File: src/rtl/alu_pkg.sv
`default_nettype none
// +----------------------------------------------------------------------+
// | Package : alu_pkg                                                    |
// | Shared ALU select codes, RV32I opcode/funct7 constants and operand   |
// | source types used by the decode stage and the ALU.                   |
// | Revision: 1.0  initial release                                       |
// +----------------------------------------------------------------------+
package alu_pkg;

  // ALUSel encoding understood by the ALU
  localparam logic [3:0] ALU_ADD  = 4'd0;
  localparam logic [3:0] ALU_SUB  = 4'd1;
  localparam logic [3:0] ALU_SLL  = 4'd2;
  localparam logic [3:0] ALU_SLT  = 4'd3;
  localparam logic [3:0] ALU_SLTU = 4'd4;
  localparam logic [3:0] ALU_XOR  = 4'd5;
  localparam logic [3:0] ALU_SRL  = 4'd6;
  localparam logic [3:0] ALU_SRA  = 4'd7;
  localparam logic [3:0] ALU_OR   = 4'd8;
  localparam logic [3:0] ALU_AND  = 4'd9;

  // Supported major opcodes
  localparam logic [6:0] OPC_OP    = 7'b0110011;
  localparam logic [6:0] OPC_OPIMM = 7'b0010011;
  localparam logic [6:0] OPC_LUI   = 7'b0110111;
  localparam logic [6:0] OPC_AUIPC = 7'b0010111;

  // funct7 values: base encoding and the sub/sra alternate
  localparam logic [6:0] F7_BASE = 7'h00;
  localparam logic [6:0] F7_ALT  = 7'h20;

  // Operand source selects produced by decode
  typedef enum logic [1:0] {
    A_ZERO,
    A_RS1,
    A_PC
  } a_src_e;

  typedef enum logic [2:0] {
    B_ZERO,
    B_RS2,
    B_IMM_I,
    B_SHAMT,
    B_IMM_U
  } b_src_e;

  // funct3 -> ALUSel; alt selects sub (f3=000) or sra (f3=101)
  function automatic logic [3:0] f3_to_alusel(input logic [2:0] f3, input logic alt);
    logic [3:0] sel;
    sel = ALU_ADD;
    case (f3)
      3'b000:  sel = alt ? ALU_SUB : ALU_ADD;
      3'b001:  sel = ALU_SLL;
      3'b010:  sel = ALU_SLT;
      3'b011:  sel = ALU_SLTU;
      3'b100:  sel = ALU_XOR;
      3'b101:  sel = alt ? ALU_SRA : ALU_SRL;
      3'b110:  sel = ALU_OR;
      default: sel = ALU_AND;
    endcase
    return sel;
  endfunction

endpackage : alu_pkg
`default_nettype wire

File: src/rtl/imm_gen.sv
`default_nettype none
// +----------------------------------------------------------------------+
// | Module  : imm_gen                                                    |
// | Combinational I-type / U-type immediate and shift-amount extraction, |
// | each extended to WIDTH bits.                                         |
// | Revision: 1.0  initial release                                       |
// +----------------------------------------------------------------------+
module imm_gen #(
  parameter int WIDTH = 32
) (
  input  logic [19:0]      instr_hi,  // instruction bits [31:12]
  output logic [WIDTH-1:0] imm_i,
  output logic [WIDTH-1:0] imm_u,
  output logic [WIDTH-1:0] shamt
);

  // I-imm lives in instr[31:20]; U-imm is instr[31:12] shifted up by 12
  assign imm_i = WIDTH'($signed(instr_hi[19:8]));
  assign imm_u = WIDTH'($signed({instr_hi, 12'b0}));
  // Shift amount is instr[24:20], always zero-extended
  assign shamt = WIDTH'(instr_hi[12:8]);

endmodule : imm_gen
`default_nettype wire

File: src/rtl/id_ex_stage.sv
`default_nettype none
// +----------------------------------------------------------------------+
// | Module  : id_ex_stage                                                |
// | Decode/execute pipeline register: decodes RV32I OP/OP-IMM/LUI/AUIPC  |
// | into ALUSel and operands with ALU-result forwarding, held in a       |
// | single-entry valid/ready register.                                   |
// | Revision: 1.0  initial release                                       |
// +----------------------------------------------------------------------+
module id_ex_stage #(
  parameter int WIDTH = 32
) (
  input  logic             clk,
  input  logic             rst,
  input  logic             in_valid,
  output logic             in_ready,
  input  logic [31:0]      in_instr,
  input  logic [WIDTH-1:0] in_pc,
  input  logic [WIDTH-1:0] rs1_data,
  input  logic [WIDTH-1:0] rs2_data,
  input  logic             ex_wr,
  input  logic [4:0]       ex_rd,
  input  logic [WIDTH-1:0] ex_result,
  input  logic             flush,
  output logic             out_valid,
  input  logic             out_ready,
  output logic [3:0]       out_alusel,
  output logic [WIDTH-1:0] out_a,
  output logic [WIDTH-1:0] out_b,
  output logic [4:0]       out_rd,
  output logic             out_reg_write,
  output logic             out_illegal,
  output logic [WIDTH-1:0] out_pc
);
  import alu_pkg::*;

  logic [6:0]       opcode;
  logic [4:0]       rd;
  logic [2:0]       funct3;
  logic [4:0]       rs1_addr;
  logic [4:0]       rs2_addr;
  logic [6:0]       funct7;
  logic             accept;
  logic             fwd_rs1;
  logic             fwd_rs2;
  logic [WIDTH-1:0] rs1_val;
  logic [WIDTH-1:0] rs2_val;
  logic [WIDTH-1:0] imm_i;
  logic [WIDTH-1:0] imm_u;
  logic [WIDTH-1:0] shamt;
  logic             legal;
  logic [3:0]       dec_alusel;
  a_src_e           a_src;
  b_src_e           b_src;
  logic [WIDTH-1:0] op_a;
  logic [WIDTH-1:0] op_b;

  assign opcode   = in_instr[6:0];
  assign rd       = in_instr[11:7];
  assign funct3   = in_instr[14:12];
  assign rs1_addr = in_instr[19:15];
  assign rs2_addr = in_instr[24:20];
  assign funct7   = in_instr[31:25];

  // Single entry: a new instruction fits when empty or being drained
  assign in_ready = !out_valid || out_ready;
  assign accept   = in_valid && in_ready;

  // x0 is hard-wired zero, so a pending write to it is never forwarded
  assign fwd_rs1 = ex_wr && (ex_rd != 5'd0) && (ex_rd == rs1_addr);
  assign fwd_rs2 = ex_wr && (ex_rd != 5'd0) && (ex_rd == rs2_addr);
  assign rs1_val = fwd_rs1 ? ex_result : rs1_data;
  assign rs2_val = fwd_rs2 ? ex_result : rs2_data;

  imm_gen #(
    .WIDTH(WIDTH)
  ) u_imm_gen (
    .instr_hi(in_instr[31:12]),
    .imm_i   (imm_i),
    .imm_u   (imm_u),
    .shamt   (shamt)
  );

  // Decode opcode/funct fields into ALUSel and operand sources; illegal
  // encodings fall through with zero operands and ALU_ADD
  always_comb begin
    legal      = 1'b0;
    dec_alusel = ALU_ADD;
    a_src      = A_ZERO;
    b_src      = B_ZERO;
    case (opcode)
      OPC_OP: begin
        if (funct7 == F7_BASE) begin
          legal      = 1'b1;
          dec_alusel = f3_to_alusel(funct3, 1'b0);
        end else if (funct7 == F7_ALT && (funct3 == 3'b000 || funct3 == 3'b101)) begin
          legal      = 1'b1;
          dec_alusel = f3_to_alusel(funct3, 1'b1);
        end
        if (legal) begin
          a_src = A_RS1;
          b_src = B_RS2;
        end
      end
      OPC_OPIMM: begin
        if (funct3 == 3'b001) begin
          legal      = (funct7 == F7_BASE);
          dec_alusel = ALU_SLL;
          b_src      = B_SHAMT;
        end else if (funct3 == 3'b101) begin
          legal      = (funct7 == F7_BASE) || (funct7 == F7_ALT);
          dec_alusel = f3_to_alusel(funct3, funct7 == F7_ALT);
          b_src      = B_SHAMT;
        end else begin
          // funct7 is part of the immediate here; there is no subi
          legal      = 1'b1;
          dec_alusel = f3_to_alusel(funct3, 1'b0);
          b_src      = B_IMM_I;
        end
        a_src = A_RS1;
        if (!legal) begin
          dec_alusel = ALU_ADD;
          a_src      = A_ZERO;
          b_src      = B_ZERO;
        end
      end
      OPC_LUI: begin
        legal = 1'b1;
        a_src = A_ZERO;
        b_src = B_IMM_U;
      end
      OPC_AUIPC: begin
        legal = 1'b1;
        a_src = A_PC;
        b_src = B_IMM_U;
      end
      default: begin
        legal = 1'b0;
      end
    endcase
  end

  // Operand muxes driven by the decoded sources
  always_comb begin
    op_a = '0;
    op_b = '0;
    case (a_src)
      A_RS1:   op_a = rs1_val;
      A_PC:    op_a = in_pc;
      default: op_a = '0;
    endcase
    case (b_src)
      B_RS2:   op_b = rs2_val;
      B_IMM_I: op_b = imm_i;
      B_SHAMT: op_b = shamt;
      B_IMM_U: op_b = imm_u;
      default: op_b = '0;
    endcase
  end

  // Output register bank: flush beats accept, accept beats drain
  always_ff @(posedge clk) begin
    if (rst) begin
      out_valid     <= 1'b0;
      out_alusel    <= ALU_ADD;
      out_a         <= '0;
      out_b         <= '0;
      out_rd        <= 5'd0;
      out_reg_write <= 1'b0;
      out_illegal   <= 1'b0;
      out_pc        <= '0;
    end else if (flush) begin
      out_valid <= 1'b0;
    end else if (accept) begin
      out_valid     <= 1'b1;
      out_alusel    <= dec_alusel;
      out_a         <= op_a;
      out_b         <= op_b;
      out_rd        <= rd;
      out_reg_write <= legal && (rd != 5'd0);
      out_illegal   <= !legal;
      out_pc        <= in_pc;
    end else if (out_ready) begin
      out_valid <= 1'b0;
    end
  end

endmodule : id_ex_stage
`default_nettype wire
File: config.mk
export PLATFORM = ihp-sg13g2
export DESIGN_NAME = id_ex_stage
export DESIGN_NICKNAME = d
export VERILOG_FILES = /design/src/rtl/alu_pkg.sv /design/src/rtl/imm_gen.sv /design/src/rtl/id_ex_stage.sv
export SDC_FILE = /design/constraint.sdc
export NUM_CORES = 1
export LEC_CHECK = 0
export ABC_AREA = 0
export BUFFER_PORTS_ARGS = -buffer_cell sg13g2_buf_2
export CORE_MARGIN = 20
export CORE_UTILIZATION = 52
export DETAILED_ROUTE_END_ITERATION = 16
export GPL_ROUTABILITY_DRIVEN = 0
export PLACE_DENSITY_LB_ADDON = 0.3
export SLEW_MARGIN = 20
export SYNTH_ARGS = -nofsm -noshare
export SYNTH_HDL_FRONTEND = slang
export SYNTH_SLANG_ARGS = --single-unit
File: constraint.sdc
create_clock -name clk -period 1.9 [get_ports clk]
set_clock_uncertainty 0.2 [all_clocks]
set_input_delay 0.38 -clock clk [delete_from_list [all_inputs] [get_ports clk]]
set_output_delay 0.38 -clock clk [all_outputs]
set_load 0.01 [all_outputs]
==> flow_metrics.tcl, run 1 <==
set metrics [dict create \
    synth_common_cells "a21oi_1 (160), dfrbpq_1 (108), nand2_1 (84)" \
    power.leakage_nw 525 \
    grt_usage_pct 12.7 \
    place_ws_ps -127 \
    ant_nets 0 \
    num_tap_cells 0 \
    grt_pass1_wl_um 55300 \
    setup.worst_path.start_class "primary input" \
    cts-buffers-inserted 17 \
    htreeDepth 4 \
    firstDrtPassIters 5 \
    clk_latency_ps 300 \
    vias 7544 \
    final_cells 1272 \
    hpwlAfterDp_um 32400 \
    num_antenna_cells 0 \
    cts_sinks 108 \
    ys_types 36 \
    synthSimpleGateAreaFrac_pct 15.0 \
    synth_mux_area_share_pct 4.52 \
    drc_errors 0 \
    finalHoldViolCount 0 \
    start_util_pct 54.1 \
    path_class "primary input to flip-flop" \
    drv_fanout 1 \
    cts_tree "built" \
    nets 1441 \
    synth_area_mm2 0.0128 \
    synth_area_leaders "dfrbpq_1 (41%), a21oi_1 (11%), o21ai_1 (5.7%), a21o_1 (5.3%), nand2_1 (4.7%)" \
    vdd_drop_max_mv 14.7 \
    status "complete, but fails checks" \
    synth-seq-area-share_pct 41.2 \
    r2r_start "out_valid" \
    antenna_found_initial 0 \
    clk_path_buf_depth 2 \
    core_mm2 0.0237 \
    min_path_type "primary input to flip-flop" \
    gr-usage-metal2_pct 30.0 \
    die_h_um 197 \
    hold_buffers 0 \
    drtIter0Drc 530 \
    fmax_ghz 0.572 \
    syn2layout_area_growth_pct 33.6 \
    cts_resized 0 \
    use_metal4_pct 0.0571 \
    netlist.area_leader.share_pct 41.2 \
    setup_viol 0 \
    crit_fanout 8 \
    synth.avg_cell_area_um2 15.9 \
    crit_start "in_instr[12]" \
    max-cap-violations 0 \
    cts.clk_slew.worst_paths_ps 30 \
    min_period_ps 1750 \
    vias_per_cell 5.93 \
    synth_comb_area_leader "compound AO/OA/AOI/OAI gates" \
    worstSetupEndpointType "flip-flop" \
    worstMarginPinSlew_ps 433 \
    cts_setup_buffers 0 \
    hp-start "flush" \
    synth_compound_area_share_pct 28.6 \
    synthCells 810 \
    wl_per_cell_um 30.0 \
    fin_util_pct 72.3 \
    drive_above_1_share_pct 32.2 \
    violations "fanout limit" \
    yosys_register_bits 108 \
    rows 40 \
    synth_warnings 1 \
    die_w_um 197 \
    root_buffer "buf_8" \
    synth_most_common_cell "a21oi_1" \
    arrival_ps 1720 \
    synth-main-ff-cell "dfrbpq_1" \
    critical_path_required_ps 1870 \
    grt_max_degree 17 \
    fin_ws_ps 151 \
    portBuffers 279 \
    grt_overflow 0 \
    grt_use_metal3_pct 21.8 \
    place_inst 1251 \
    die_area_mm2 0.0389 \
    first_global_vias 7612 \
    rsz0062_at_grt "false" \
    wl_um 38200 \
    ios 280 \
    yosys.area.top_type "dfrbpq_1" \
    slew-limit-headroom_pct 82.7 \
    synth-xor-area-share_pct 1.13 \
    finalPower_w 0.00590 \
    p_per_area_mw_per_mm2 344 \
    slew_violations 0 \
    fin_crit_sh_pct 92.1 \
    top_usage_layer "Metal2" \
]
## stage by stage
step	setup TNS [ps]	cell area [um2]	hold WS, ps
3_5_place_dp	-930	16400	81.1
4_1_cts	0	17200	12.1
6_report	0	17200	26.9
5_1_grt	0	17200	9.74
2_1_floorplan	0	13600	92.1
3_3_place_gp	0	16400	81.3
## power by group
part,internal [W],total (W),switching [W]
Combinational,0.000309,0.000706,0.000397
Clock,0.00127,0.00194,0.000674
Sequential,0.00322,0.00326,0.0000393
## worst paths after layout
| kind | endpoint | slack [ps] | cells past startpoint |
|---|---|---|---|
| worst min-delay path | out_valid | 30 | 2 |
| worst max-delay path | out_b[27] | 150 | 10 |
| worst min register to register | out_reg_write | 90 | 2 |
| worst max register to register | out_pc[1] | 250 | 9 |
## state kept, by name (all words and copies together) (netlist names)
signal,flops
out_a,32
out_b,32
out_pc,32
out_rd,5
out_alusel,4
out_illegal,1
out_reg_write,1
out_valid,1
## cell type report
| cell class | count | area (um2) |
|---|---|---|
| Fill cell | 1141 | 6580 |
| Clock inverter | 4 | 21.8 |
| Timing Repair Buffer | 419 | 3890 |
| Clock buffer | 17 | 749 |
| Sequential cell | 108 | 5290 |
| Tie cell | 108 | 784 |
| Inverter | 17 | 94.3 |
| Multi-Input combinational cell | 599 | 6320 |
## critical path, stage by stage
cell	delay, ps
buf_2	100
xor2_1	110
o21ai_1	190
nand4_1	200
buf_8	140
buf_2	70
buf_1	110
buf_1	190
a21o_1	140
a21oi_1	70
## metal layers
metal | routed length, um | up-vias
Metal5 | 42 | -
Metal4 | 1350 | 8
Metal3 | 18500 | 258
Metal1 | - | 3814
Metal2 | 18300 | 3464
## logic make-up (layout without fill, tap and decap cells)
family | count (synthesis) | count (layout)
AOI/OAI and AO/OA | 350 | 350
xor gates and xnor gates | 10 | 10
buffers and inverters | 102 | 457
DFF | 108 | 108
muxes | 32 | 32
other | 1 | 108
and+or+nand+nor | 207 | 207
## cells in the final DEF, fill, tap and decap left out, types with 2 or more instances in the layout
cell type and instances:
buf_2 302, a21oi_1 160, dfrbpq_1 108, tiehi 108, buf_1 92, nand2_1 84
o21ai_1 81, a21o_1 54, nand3_1 44, a21oi_2 33, mux2_1 32, and3_2 26
a221oi_1 22, inv_1 20, buf_16 16, buf_8 14, buf_4 12, xnor2_1 8
nand2b_1 7, and3_1 7, nor2_1 6, nand4_1 5, nor2b_1 4, nor4_1 4
and4_1 4, nor3_1 4, nand3b_1 3, nor4_2 2, xor2_1 2, and2_1 2
No activity file was read; power rests on OpenSTA's default activity.
==> run 2, diff against run 1 <==
Settings changed: CORE_UTILIZATION 52 to 54, SYNTH_HIERARCHICAL set to 1.
==> flow_metrics.tcl, run 2 <==
set metrics [dict create \
    status "complete, but fails checks" \
    violations "fanout limit" \
    synth-main-ff-cell "dfrbpq_1" \
    regArea_mm2 0.00529 \
    grt_overflow 0 \
    finalHoldViolCount 0 \
    fin_crit_sh_pct 94.2 \
    final_cells 1428 \
    drtIter0Drc 560 \
    path_class "primary input to flip-flop" \
    yosys.area.top_type "dfrbpq_1" \
    slew-limit-headroom_pct 89.9 \
    r2r_slack_ps 370 \
    wl_per_cell_um 28.3 \
    fmax_ghz 0.559 \
    mostFrequentLayoutCell "buf_2" \
    wl_um 40400 \
    r2r_start "out_valid" \
    cts.clk_slew.worst_paths_ps 30 \
    multi_input_area_mm2 0.00670 \
    start_util_pct 55.4 \
    min_path_type "primary input to flip-flop" \
    grt_pass1_wl_um 59200 \
    worstSetupEndpointType "flip-flop" \
    setup.worst_path.start_class "primary input" \
    rows 42 \
    rr_endpoint "out_pc[27]" \
    tns_ps 0 \
    vias 8329 \
    syn2layout_area_growth_pct 26.7 \
    synth_area_leaders "dfrbpq_1 (37%), a21oi_1 (11%), o21ai_1 (8.5%), buf_1 (6.9%), nand2_1 (6.0%)" \
    synth_common_cells "a21oi_1 (175), buf_1 (136), o21ai_1 (134)" \
    drc_errors 0 \
    antenna_found_initial 0 \
    htreeDepth 4 \
    grt_max_degree 17 \
    max-cap-violations 0 \
    critical_path_required_ps 1860 \
    arrival_ps 1760 \
    crit_fanout 8 \
    reg2regPathDepth 8 \
    ys_types 38 \
    die_w_um 202 \
    firstDrtPassIters 5 \
    cts_sinks 108 \
    critPathSlowestCell "dlygate4sd3_1" \
    fin_ws_ps 110 \
    min_to "out_pc[29]" \
    final_cell_mix "buf_2 (303), a21oi_1 (175), o21ai_1 (134)" \
    slowest_delay_ps 360 \
    slew_violations 0 \
    portBuffers 279 \
    drive_above_1_share_pct 24.2 \
    reg_top3 "out_a (32), out_b (32), out_pc (32)" \
    cts_tree "built" \
    ant_nets 0 \
    min_period_ps 1790 \
    fin_hold_ws_ps 57.3 \
    cts_resized 0 \
    setup_viol 0 \
    die_area_mm2 0.0409 \
    path_cells "dlygate4sd3_1 > buf_2 > nor3_1 > buf_2 > buf_2 > buf_2 > buf_1 > nand2_1 > a21oi_1" \
    nets 1597 \
    clk_path_buf_depth 2 \
    synth_warnings 4 \
    num_antenna_cells 0 \
    hp-start "in_pc[29]" \
    synth.avg_cell_area_um2 14.0 \
    rsz0062_at_grt "false" \
    cts_setup_buffers 0 \
    vias_per_cell 5.83 \
    p_per_area_mw_per_mm2 332 \
    critical_path.top_delay_family "buffers and inverters" \
    critPathBufInv 6 \
    grt_usage_pct 12.8 \
    vdd_drop_max_mv 16.3 \
    place_ws_ps 41.5 \
    synth_area_mm2 0.0142 \
    synthCells 1019 \
    die_h_um 202 \
    first_global_vias 8086 \
    num_tap_cells 0 \
    synth-seq-area-share_pct 37.2 \
    root_buffer "buf_8" \
    yosys_register_bits 108 \
    drv_fanout 1 \
    worstHoldPathCells 3 \
    hold_buffers 2 \
    place_inst 1405 \
    core_mm2 0.0257 \
    worstMarginPinSlew_ps 252 \
    finalPower_w 0.00599 \
    power.leakage_nw 582 \
    fillerInstances 1306 \
    ios 280 \
    netlist.area_leader.share_pct 37.2 \
    hpwlAfterDp_um 34000 \
    clk_latency_ps 300 \
    cp_common_cell "buf_2" \
    synth_most_common_cell "a21oi_1" \
    cts-buffers-inserted 17 \
]
-- run 2: worst max path at each step --
stage | startpoint | end | slack [ps] | depth (start not counted)
floorplan | in_instr[3] | out_b[19] | 220 | 8
global placement | in_instr[27] | out_b[8] | 60 | 8
detailed placement | in_instr[27] | out_b[4] | 40 | 8
CTS | flush | out_pc[27] | 150 | 9
global route | flush | out_pc[27] | 40 | 9
finish | flush | out_pc[27] | 110 | 9
-- run 2: cells by family after synthesis --
| group | count (synthesis) | synth area share [%] |
|---|---|---|
| AO/OA/AOI/OAI | 377 | 26.2 |
| AND/OR/NAND/NOR | 256 | 15.8 |
| buffers and inverters | 234 | 15.6 |
| flip-flops | 108 | 37.2 |
| multiplexers | 32 | 4.08 |
| XOR/XNOR | 10 | 1.02 |
| other | 2 | 0.102 |
-- run 2: metal layers --
| layer | track usage (%) | wire (um) |
|---|---|---|
| Metal2 | 32.5 | 20500 |
| Metal4 | 0.0107 | 1630 |
| Metal5 | 0 | 6 |
| Metal3 | 20.1 | 18400 |
-- run 2: cell type report --
type                            count  area share, %
Inverter                           41           1.27
Sequential cell                   108           29.3
Timing Repair Buffer              436           22.0
Clock inverter                      4          0.121
Multi-Input combinational cell    675           37.2
Clock buffer                       17           4.16
Tie cell                          147           5.92
-- run 2: through the flow --
stage | cell area, um2 | utilization (%)
6_report | 18000 | 70.2
5_1_grt | 18000 | 70.2
4_1_cts | 18000 | 70.2
3_5_place_dp | 17200 | 67.1
3_3_place_gp | 17200 | 67.0
2_1_floorplan | 15300 | -
-- run 2: where the power goes --
part | switching (W) | internal (W)
Clock | 0.000682 | 0.00127
Combinational | 0.000449 | 0.000330
Sequential | 0.0000423 | 0.00322
Total | 0.00117 | 0.00482
-- run 2: worst reg2reg max path: stages (launching register included) --
cell      delay (ps)
dfrbpq_1         170
nor2b_1           90
nor3_1           140
buf_2            180
buf_2            150
buf_2            100
buf_1            180
nand2_1          100
a21oi_1           90
==> run 3, diff against run 2 <==
Settings changed: CORE_MARGIN 20 to not set.
==> flow_metrics.tcl, run 3 (synthesis gave the netlist of run 2 again) <==
set metrics [dict create \
    setup_viol 0 \
    die_h_um 197 \
    violations "fanout limit" \
    wl_metal4_um 1810 \
    root_buffer "buf_8" \
    setup.worst_path.start_class "primary input" \
    nets 1603 \
    drc_errors 0 \
    min_period_ps 1790 \
    tns_ps 0 \
    ios 280 \
    worstSetupEndpointType "flip-flop" \
    reg_top3 "out_a (32), out_b (32), out_pc (32)" \
    metal2Wirelength_um 19200 \
    critical_path_required_ps 1870 \
    die_w_um 197 \
    die_area_mm2 0.0389 \
    portBuffers 279 \
    clk_path_buf_depth 2 \
    crit_fanout 8 \
    p_per_area_mw_per_mm2 332 \
    mostFrequentLayoutCell "buf_2" \
    cts_sinks 108 \
    worstMarginPinSlew_ps 275 \
    firstDrtPassIters 5 \
    grt_pass1_wl_um 57900 \
    syn2layout_area_growth_pct 26.3 \
    reg2regPathDepth 8 \
    wl_per_cell_um 27.2 \
    drive_above_1_share_pct 23.2 \
    core_mm2 0.0257 \
    arrival_ps 1760 \
    fillerInstances 1324 \
    fin_area_mm2 0.0180 \
    r2r_slack_ps 350 \
    num_antenna_cells 0 \
    p_switching_w 0.00116 \
    finalHoldViolCount 0 \
    start_util_pct 55.4 \
    min_path_type "primary input to flip-flop" \
    vias_per_cell 5.72 \
    grt_usage_pct 13.1 \
    first_global_vias 8197 \
    p_seq_share_pct 54.7 \
    fmax_ghz 0.557 \
    grt_max_degree 17 \
    vdd_drop_max_mv 7.21 \
    status "complete, but fails checks" \
    hp-start "in_instr[10]" \
    final_cell_mix "buf_2 (299), a21oi_1 (175), o21ai_1 (134)" \
    cts.clk_slew.worst_paths_ps 30 \
    slew-limit-headroom_pct 89.0 \
    cts_tree "built" \
    htreeDepth 4 \
    worstHoldPathCells 3 \
    antenna_found_initial 0 \
    p_int_w 0.00481 \
    slew_violations 0 \
    cts_setup_buffers 0 \
    vias 8201 \
    clockPowerShare_pct 32.5 \
    r2r_start "out_valid" \
    pwr-share-comb_pct 12.8 \
    drv_fanout 1 \
    drtIter0Drc 549 \
    power.leakage_nw 583 \
    metal3WireLength_um 17900 \
    switching_share_pct 19.4 \
    num_tap_cells 0 \
    fin_crit_sh_pct 94.5 \
    wl_um 38900 \
    max-cap-violations 0 \
    path_class "primary input to flip-flop" \
    rows 42 \
    hpwlAfterDp_um 32800 \
    place_area_mm2 0.0172 \
    cts-buffers-inserted 17 \
    grt_overflow 0 \
    ant_nets 0 \
    rsz0062_at_grt "false" \
    rr_endpoint "out_b[12]" \
    clk_latency_ps 300 \
    min_to "out_rd[3]" \
]
[run 3: cell count changes in the layout (fill, tap and decap cells not counted)]
cell	previous run	this run
dlygate4sd3_1	2	3
buf_8	12	9
buf_4	8	1
buf_1	112	131
buf_2	303	299
[run 3: worst max-delay path, cell delays in order]
cell and delay [ps]:
dlygate4sd3_1 380, buf_2 90, nor3_1 140, buf_2 180, buf_1 200, buf_1 210, o21ai_1 90, a21oi_1 90
[run 3: stage by stage]
stage	std cells	hold slack, ps	setup WS [ps]	util, %	total power [W]
2_1_floorplan	1164	94.6	221	-	0.00373
3_3_place_gp	1410	83.3	89.1	66.8	0.00402
3_5_place_dp	1410	88.2	59.3	66.8	0.00403
4_1_cts	1432	0.626	159	69.9	0.00597
5_1_grt	1434	0.961	30.4	70.0	0.00616
6_report	1434	49.3	105	70.0	0.00597
[run 3: power by group through the flow]
| stage | Combinational, W | Clock, W | Sequential (W) |
|---|---|---|---|
| 2_1_floorplan | 0.000428 | 0 | 0.00330 |
| 5_1_grt | 0.000841 | 0.00205 | 0.00327 |
| 6_report | 0.000764 | 0.00194 | 0.00326 |
| 4_1_cts | 0.000750 | 0.00196 | 0.00326 |
| 3_3_place_gp | 0.000731 | 0 | 0.00329 |
| 3_5_place_dp | 0.000744 | 0 | 0.00329 |
[run 3: layout make-up]
| type | instances | area (um2) | area share [%] |
|---|---|---|---|
| multi-input combinational | 675 | 6700 | 37.3 |
| sequential | 108 | 5290 | 29.4 |
| timing repair buffer | 442 | 3920 | 21.8 |
| tie | 147 | 1070 | 5.94 |
| clock buffer | 17 | 749 | 4.17 |
| inverter | 41 | 229 | 1.27 |
| clock inverter | 4 | 21.8 | 0.121 |
[run 3: worst max path at each step]
stage,from,endpoint,slack [ps],depth (start not counted)
floorplan,in_instr[3],out_b[19],220,8
global route,flush,out_b[16],30,8
global placement,ex_rd[2],out_a[14],90,8
CTS,flush,out_b[19],160,8
finish,flush,out_b[19],110,8
detailed placement,in_instr[3],out_b[21],60,8
[run 3: routing by layer]
layer	GRT usage (%)	part of all wire (%)	vias to the layer above
Metal1	-	-	4218
Metal2	32.1	49	3695
Metal3	21.3	46	288
Metal4	0.331	4.6	0
Metal5	0	0	-
[run 3: repair_timing]
item / 4_1_cts / 5_1_grt
hold buffers: 1 / 2
endpoints found under the hold margin: 1 / 3
gates resized for setup: 0 / 0
